File: src/rtl/fir_pkg.sv
// Shared types and the accumulator scaling helper for the FIR result reader.
// Optional build macro: FIR_ACC_READER_ROUND_EN selects round-half-up scaling
// instead of truncation.
package fir_pkg;

    typedef logic [31:0] acc_t;
    typedef logic [15:0] sample_t;

    typedef enum logic {
        ST_PRIME,
        ST_RUN
    } state_t;

    typedef struct packed {
        logic    sat;
        sample_t value;
    } scaled_t;

    // Unsigned accumulator to 16-bit result; 33-bit intermediate keeps the rounding carry.
    function automatic scaled_t scale_sat(input acc_t acc, input int unsigned shift);
        logic [32:0] t;
        scaled_t     r;
        t = {1'b0, acc};
`ifdef FIR_ACC_READER_ROUND_EN
        t = t + (33'd1 << (shift - 1));
`else
        t = t;
`endif
        t       = t >> shift;
        r.sat   = |t[32:16];
        r.value = r.sat ? 16'hFFFF : t[15:0];
        return r;
    endfunction

endpackage

File: src/rtl/fir_result_fifo.sv
// Result FIFO with a registered head word, occupancy count and synchronous clear.
module fir_result_fifo
    import fir_pkg::*;
#(
    parameter int unsigned DEPTH = 8
) (
    input  logic                     clk,
    input  logic                     rst,
    input  logic                     clear,
    input  logic                     push,
    input  sample_t                  wdata,
    input  logic                     pop,
    output sample_t                  rdata,
    output logic                     valid,
    output logic [$clog2(DEPTH):0]   level
);

    localparam int unsigned AW = $clog2(DEPTH);
    localparam int unsigned LW = AW + 1;

    sample_t         mem [DEPTH];
    logic [AW-1:0]   rd_ptr;
    logic [AW-1:0]   wr_ptr;
    logic [AW-1:0]   rd_nxt;
    logic [AW-1:0]   wr_nxt;
    logic [LW-1:0]   level_nxt;
    logic            do_pop;
    logic            full;
    sample_t         head_nxt;

    assign full = (level == LW'(DEPTH));

    // Next pointers/count; the new head bypasses storage when it is being written now.
    always_comb begin
        do_pop    = pop && valid;
        rd_nxt    = rd_ptr + AW'(do_pop);
        wr_nxt    = wr_ptr + AW'(push);
        level_nxt = level + LW'(push) - LW'(do_pop);
        head_nxt  = (push && (wr_ptr == rd_nxt)) ? wdata : mem[rd_nxt];
    end

    // Storage array, written at the tail.
    always_ff @(posedge clk) begin
        if (push && !clear && !rst) begin
            mem[wr_ptr] <= wdata;
        end
    end

    // Pointers, occupancy and the registered head word.
    always_ff @(posedge clk) begin
        if (rst || clear) begin
            rd_ptr <= '0;
            wr_ptr <= '0;
            level  <= '0;
            valid  <= 1'b0;
            rdata  <= '0;
        end else begin
            rd_ptr <= rd_nxt;
            wr_ptr <= wr_nxt;
            level  <= level_nxt;
            valid  <= (level_nxt != '0);
            if (level_nxt != '0) begin
                rdata <= head_nxt;
            end
        end
    end

    // Credit logic upstream guarantees a free slot for every push.
    a_no_push_full: assert property (@(posedge clk) disable iff (rst || clear) !(push && full));

endmodule

File: src/rtl/fir_acc_reader.sv
// Result-side partner of the cascaded FIR: gates the chain enable from a
// valid/ready sample stream, drops priming sums, scales to 16 bits with
// saturation and queues results for a valid/ready reader.
// Optional build macro: FIR_ACC_READER_ROUND_EN (round half up before shifting).
module fir_acc_reader
    import fir_pkg::*;
#(
    parameter int unsigned DEPTH = 8,
    parameter int unsigned SHIFT = 15,
    parameter int unsigned PRIME = 3
) (
    input  logic                     clk,
    input  logic                     rst,
    input  logic                     sample_valid,
    output logic                     sample_ready,
    output logic                     fir_enable,
    input  acc_t                     acc_in,
    input  logic                     flush,
    output sample_t                  dout,
    output logic                     dout_valid,
    input  logic                     dout_ready,
    output logic                     sat_flag,
    output logic [$clog2(DEPTH):0]   level
);

    localparam int unsigned LW = $clog2(DEPTH) + 1;
    localparam int unsigned CW = LW + 1;
    localparam int unsigned PW = (PRIME > 0) ? $clog2(PRIME + 1) : 1;
    localparam state_t      RST_STATE = (PRIME > 0) ? ST_PRIME : ST_RUN;

    state_t          state;
    state_t          state_nxt;
    logic [PW-1:0]   prime_cnt;
    logic [PW-1:0]   prime_cnt_nxt;
    logic            pend;
    logic            push;
    scaled_t         scaled;

    // Credit: occupied slots plus the sum still in the FIR must leave room.
    assign fir_enable   = sample_valid && !rst && !flush &&
                          ((CW'(level) + CW'(pend)) < CW'(DEPTH));
    assign sample_ready = fir_enable;

    assign scaled = scale_sat(acc_in, SHIFT);

    // Remembers that the FIR chain registered a new sum at the last edge.
    always_ff @(posedge clk) begin
        if (rst) begin
            pend <= 1'b0;
        end else begin
            pend <= fir_enable;
        end
    end

    // Priming state register.
    always_ff @(posedge clk) begin
        if (rst) begin
            state     <= RST_STATE;
            prime_cnt <= PW'(PRIME);
        end else begin
            state     <= state_nxt;
            prime_cnt <= prime_cnt_nxt;
        end
    end

    // Next state: drop the first PRIME captures, then push every capture.
    always_comb begin
        state_nxt     = state;
        prime_cnt_nxt = prime_cnt;
        push          = 1'b0;
        if (flush) begin
            state_nxt     = RST_STATE;
            prime_cnt_nxt = PW'(PRIME);
        end else if (pend) begin
            case (state)
                ST_PRIME: begin
                    if (prime_cnt > PW'(1)) begin
                        prime_cnt_nxt = prime_cnt - PW'(1);
                    end else begin
                        prime_cnt_nxt = '0;
                        state_nxt     = ST_RUN;
                    end
                end
                ST_RUN: begin
                    push = 1'b1;
                end
                default: begin
                    state_nxt = RST_STATE;
                end
            endcase
        end
    end

    // Sticky saturation flag, cleared only by reset.
    always_ff @(posedge clk) begin
        if (rst) begin
            sat_flag <= 1'b0;
        end else if (push && scaled.sat) begin
            sat_flag <= 1'b1;
        end
    end

    fir_result_fifo #(
        .DEPTH (DEPTH)
    ) u_fifo (
        .clk   (clk),
        .rst   (rst),
        .clear (flush),
        .push  (push),
        .wdata (scaled.value),
        .pop   (dout_ready),
        .rdata (dout),
        .valid (dout_valid),
        .level (level)
    );

endmodule

File: config.mk
export PLATFORM = ihp-sg13g2
export DESIGN_NAME = fir_acc_reader
export DESIGN_NICKNAME = d
export VERILOG_FILES = /design/src/rtl/fir_pkg.sv /design/src/rtl/fir_result_fifo.sv /design/src/rtl/fir_acc_reader.sv
export SDC_FILE = /design/constraint.sdc
export NUM_CORES = 1
export LEC_CHECK = 0
export ABC_AREA = 1
export BUFFER_PORTS_ARGS = -buffer_cell sg13g2_buf_2
export CORE_UTILIZATION = 50
export DETAILED_ROUTE_END_ITERATION = 8
export GPL_TIMING_DRIVEN = 0
export PLACE_DENSITY = 0.7
export SLEW_MARGIN = 10
export SYNTH_ARGS = -nofsm -noshare
export SYNTH_HDL_FRONTEND = slang
export SYNTH_HIERARCHICAL = 1
export SYNTH_SLANG_ARGS = --single-unit
export TNS_END_PERCENT = 100
File: constraint.sdc
create_clock -name clk -period 1.9 [get_ports clk]
set_clock_uncertainty 0.1 [all_clocks]
set_input_delay 0 -clock clk [delete_from_list [all_inputs] [get_ports clk]]
set_output_delay 0 -clock clk [all_outputs]
set_load 0.02 [all_outputs]
* Word level (Yosys, flattened, before mapping)
Memories as Yosys holds them, arrays and structs flattened. A register that Yosys moved wholly into a read port is not among the register bits.
Cells that the tools add are included.
** Word-level totals
- Register bits :: 16
- Logic and storage cells :: 40
- Input bits :: 37
- RAM bits :: 128
- Memory bits (read-only) :: 0
- Bits in latches :: 0
- Memories kept :: 1
** Cells by class
- Magnitude comparators :: 2
- Equal/unequal tests :: 0
- Shift operators :: 0
- Reductions and logical operators :: 13
- Divide/modulo/power cells :: 0
- Muxes and demuxes :: 9
- Add/sub/neg operators :: 6
- $mul :: 0
- Bitwise logic cells :: 1
** Memories
- u_fifo.mem :: depth 8, width 16, read ports 1, clocked after memory_dff 1, wr ports 1, RTL line fir_result_fifo.sv:21 : sample_t mem [DEPTH];
** Operator list (count)
- $mux 16 :: 1
- $logic_and 1x1->1 :: 7
- $mux 1 :: 7
- $add 3x1->3 :: 2
- $add 4x1->5 :: 1
- $lt 5x4->1 const B :: 1
- $add 4x1->4 :: 1
- $reduce_bool 4->1 :: 1
- $sub 4x1->4 :: 1
- $gt 2x1->1 const B :: 1
- $logic_not 1->1 :: 2
- $mux 2 :: 1
- $reduce_and 2->1 :: 1
- $reduce_or 2->1 :: 1
- $sub 2x1->2 const B :: 1
- $logic_or 1x1->1 :: 1
- $not 1->1 :: 1

* Longest topological paths before layout
- Depth in word-level cells :: 7
- Gate-level depth with buffers :: 16

* Cells and area by module
Netlist, hierarchy kept.
** Modules (own cells, without submodules)
- fir_result_fifo :: area each 14168.6 µm², times used 1, cells each 909
- fir_acc_reader :: area each 616.9 µm², times used 1, cells each 47

* Worst setup path after synthesis
OpenSTA, ideal clock, no wires.
- Path kind :: register -> register
- From :: register pend
- To :: register u_fifo.rdata[0] (read register of u_fifo.mem)
- Required time :: 1678 ps
- Clock period less this slack :: 1580 ps
- Slack :: 320 ps
- Cell stages (with the launch flop) :: 17
- Buffers on the path :: 3
- Arrival :: 1358 ps
- Setup time :: 122 ps
- Cells stage by stage :: dfrbpq_1 nand2_2 nor2_1 inv_4 nand3_1 nand2_1 nand2_1 xor2_1 nand2_1 nor2b_2 buf_8 inv_2 nor2b_2 buf_8 buf_16 nor2_2 a21oi_2
** Between the ends
- Longest elaborated chain between the ends :: 5
** RTL lines
- start: declaration :: RTL line fir_acc_reader.sv:35 : logic pend;
- start signal: assignment :: RTL line fir_acc_reader.sv:51 : pend <= fir_enable;
- $mux 1 :: RTL line fir_acc_reader.sv:74 : end else if (pend) begin
- $mux 1 :: RTL line fir_acc_reader.sv:71 : if (flush) begin
- net push :: RTL line fir_acc_reader.sv:36 : logic push;
- $add 4x1->4 :: RTL line fir_result_fifo.sv:38 : level_nxt = level + LW'(push) - LW'(do_pop);
- $sub 4x1->4 :: RTL line fir_result_fifo.sv:38
- $reduce_bool 4->1 :: RTL line fir_result_fifo.sv:62 : if (level_nxt != '0) begin
- end: declaration :: RTL line fir_result_fifo.sv:13 : output sample_t rdata,
The timed path passes the listed nets, and every way through them passes these cells.
A chain may end at the register's enable or synchronous reset.

* Final worst setup path
- From :: register pend
- To :: memory u_fifo/mem[1][13] in the netlist's numbering
** Between the ends
- Longest elaborated chain between the ends :: 6
** RTL lines
- $mux 1 :: RTL line fir_acc_reader.sv:74
- $mux 1 :: RTL line fir_acc_reader.sv:71
- net push :: RTL line fir_acc_reader.sv:36
- $logic_and 1x1->1 (2 in a row) :: RTL line fir_result_fifo.sv:44 : if (push && !clear && !rst) begin
- $mux 1 :: RTL line fir_result_fifo.sv:44
- $mux 1 (implied by the code) :: RTL line fir_result_fifo.sv:45 : mem[wr_ptr] <= wdata;
- end: declaration :: RTL line fir_result_fifo.sv:21
The timed path passes the listed nets, and every way through them passes these cells.

==> flow_summary.toml <==
[run_status]
status = "finished, violations left"
violations = "max-fanout violations"

[sta]
fmax_mhz = 549
drv_fanout = 1
layout_min_cycle_time_ns = 1.82
worstMarginPinSlew_ns = 0.355
slew_headroom_pct = 85.8
rsz0062_at_grt = "true"
finalSetupViolations = 0
drv_slew = 0
hold_slack_ns = 0.0530
hold_viol = 0
fin_crit_sh_pct = 95.8

[floorplan]
rows = 45
num_io_pins = 61
fp.dieW_um = 207
dieHeight_um = 207
start_util_pct = 50.7
dieArea_um2 = 42800
tap_cells = 0
core_area_um2 = 29100

[worst_setup_path]
path_cells = "nand2_2 > nor2_2 > buf_1 > nand2_1 > nor2_1 > nand2_1 > buf_1 > buf_1 > nand2_1 > o21ai_1"
crit_required_ns = 2.04
r2r_cells = 10
cp_num_cells = 10
cp-end-kind = "flop"
worstReg2RegEnd = "u_fifo/mem[1][13]"
crit_buf_inv = 3
path_delay_family = "simple AND/OR/NAND/NOR gates"
crit_path_top_delay_cell = "nand2_1"
startpoint = "pend"
path_class = "reg2reg"
max_stage_delay_ns = 0.27
cp_max_fo = 8
reg2reg_slack_ns = 0.08
critical_path.endpoint = "u_fifo/mem[1][13]"
worstPathArrival_ns = 1.96
critPathLaunchType = "flop"
r2r-start = "pend"

[power]
power.leakage_nw = 744
switching_share_pct = 15.2
fin_total_pwr_mw = 8.39
p_comb_share_pct = 2.2
sequentialPowerShare_pct = 54.4
p_per_area_nw_per_um2 = 439
power_frac_clock_pct = 43.4
p_int_mw = 7.11
p_sw_mw = 1.27
worst_ir_drop_vdd_mv = 9.81

[yosys]
yosys.cell_types.count = 27
synth_area_leader_cell = "dfrbpq_1"
synth_area_per_cell_um2 = 15.5
yosysWarnings = 4
synth.area.top_cells = "dfrbpq_1 53%, nand3_1 8.4%, o21ai_1 8.0%"
synth_seq_area_share_pct = 53.0
synthesis.area_um2 = 14800
syn_inst = 956
ys_ff_latch = 160
synth_top_area_share_pct = 53.0

[cts]
root_buffer = "buf_8"
tritoncts = "built"
numCtsBuffers = 49
clkSlewWorstSetupHoldPaths_ns = 0.03
clk_latency_ns = 0.37
ctsHtreeMaxLevel = 5
clockBufferDepth = 3
cts_sinks = 160

[routing]
wl_metal4_mm = 2.20
wl_metal2_mm = 17.3
drc = 0
wire_per_inst_um = 27.2
final_antenna_net_count = 0
vias = 7574
dr.pass1.iters = 6
route.metal3.wl_mm = 16.5
avgViaCountPerCell = 5.72
finalWirelength_mm = 36.1
drtIter0Drc = 565

[grt]
grt_antenna_before_repair = 0
grt_pass1_wl_mm = 53.3
overflow = 0
grt_usage_pct = 11.3
grt_max_degree = 17
grt_pass1_vias = 7515

[cells_and_area]
fin_nets = 1363
fillCellCount = 1499
syn_to_final_growth_pct = 29.1
drive_gt1_share_pct = 13.7
num_antenna_cells = 0

[place]
dp_hpwl_mm = 26.6
place_congestion = 0.519
numPortBuffers = 45

[run]
cap_violations = 0

[worst_hold_path]
min_path_type = "in2reg"
cells by family after synthesis:
logic type             synth area share (%)
flip-flops                             53.0
AO/OA/AOI/OAI                          9.47
buffers and inverters                  6.41
other                                0.0982
AND/OR/NAND/NOR                        30.1
XOR/XNOR                              0.884
worst reg2reg max path, stage delays in order (launching register included):
cell	delay (ns)
dfrbpq_2	0.21
nand2_2	0.07
nor2_2	0.12
buf_1	0.12
nand2_1	0.11
nor2_1	0.19
nand2_1	0.27
buf_1	0.17
buf_1	0.19
nand2_1	0.07
o21ai_1	0.06
stage by stage:
| step | util, % | cells | area, µm² | setup TNS, ns | setup WS (ns) |
|---|---|---|---|---|---|
| finish | 65.5 | 1324 | 19100 | 0 | 0.0791 |
| global route | 65.5 | 1324 | 19100 | -0.398 | -0.0398 |
| CTS | 64.8 | 1312 | 18900 | 0 | 0.00493 |
| detailed placement | 57.9 | 1232 | 16900 | -3.35 | -0.269 |
| global placement | 56.1 | 1159 | 16300 | 0 | 0.0968 |
| floorplan | - | 1114 | 15900 | 0 | 0.320 |
worst min-delay path by stage:
stage                                   end  cells after the start    startpoint
after floorplan                        pend                      2  sample_valid
after global placement                 pend                      3  sample_valid
after detailed placement               pend                      3  sample_valid
after CTS                  u_fifo/mem[0][1]                      6    acc_in[31]
after global routing       u_fifo/mem[0][1]                      6    acc_in[31]
final                     u_fifo/mem[1][13]                      6    acc_in[31]
Yosys cell counts, drive strengths merged:
library cell / n
nor2: 53
nand2: 167
buf: 67
inv: 50
nand3b: 17
nand3: 137
nand4: 2
and3: 1
xor2: 1
tiehi: 2
o21ai: 131
nor2b: 7
dfrbpq: 160
a21oi: 18
nand2b: 130
nor3: 5
xnor2: 8
cell usage in the layout (no fill, tap or decap):
| cell | count |
|---|---|
| nand2b_1 | 130 |
| o21ai_1 | 131 |
| inv_4 | 2 |
| nand3b_1 | 17 |
| buf_4 | 19 |
| dfrbpq_1 | 158 |
| a21oi_2 | 10 |
| a21oi_1 | 8 |
| dfrbpq_2 | 2 |
| buf_2 | 65 |
| nor2b_2 | 3 |
| nand4_1 | 2 |
| buf_8 | 38 |
| nor2_2 | 14 |
| xnor2_1 | 8 |
| and3_1 | 1 |
| inv_1 | 44 |
| buf_16 | 17 |
| nand2_1 | 159 |
| buf_1 | 110 |
| inv_2 | 4 |
| tiehi | 160 |
| nor3_1 | 5 |
| nand2_2 | 8 |
| xor2_1 | 1 |
| nor2b_1 | 4 |
| dlygate4sd3_1 | 28 |
| nand3_1 | 137 |
| nor2_1 | 39 |
metal layers:
layer	part of all wire [%]	track usage, %	up-vias
Metal4	6.1	0.0520	7
Metal1	-	-	3840
Metal2	48	27.7	3461
Metal5	0.17	0	-
Metal3	46	18.5	266
power by group through the flow:
stage	clock [mW]	combinational (mW)	sequential, mW
CTS	3.65	0.179	4.56
global placement	0	0.127	4.60
finish	3.64	0.188	4.56
floorplan	0	0.0725	4.60
global route	3.80	0.207	4.56
detailed placement	0	0.146	4.60
final cells by class:
type                       instances  area [µm²]  area share, %
inverter                          50         290           1.52
timing repair buffer             161        1620           8.51
multi-input combinational        677        6010           31.5
sequential                       160        7840           41.1
buffer                            67         660           3.46
clock buffer                      49        1500           7.88
tie                              160        1160           6.08
state kept, by name, indices dropped and copies added, names as in the netlist:
register / count
u_fifo/rdata: 16
prime_cnt: 2
state: 1
u_fifo/valid: 1
u_fifo/wr_ptr: 3
sat_flag: 1
u_fifo/level: 4
pend: 1
u_fifo/rd_ptr: 3
u_fifo/mem: 128
what timing repair did:
action                     CTS  global route
hold buffers                28             0
hold endpoints to repair    36             0
pin swaps                    8            11
setup endpoints to repair   29            46
setup buffers                3            12
resized for setup           14            29
No activity file was read; power rests on OpenSTA's default activity.
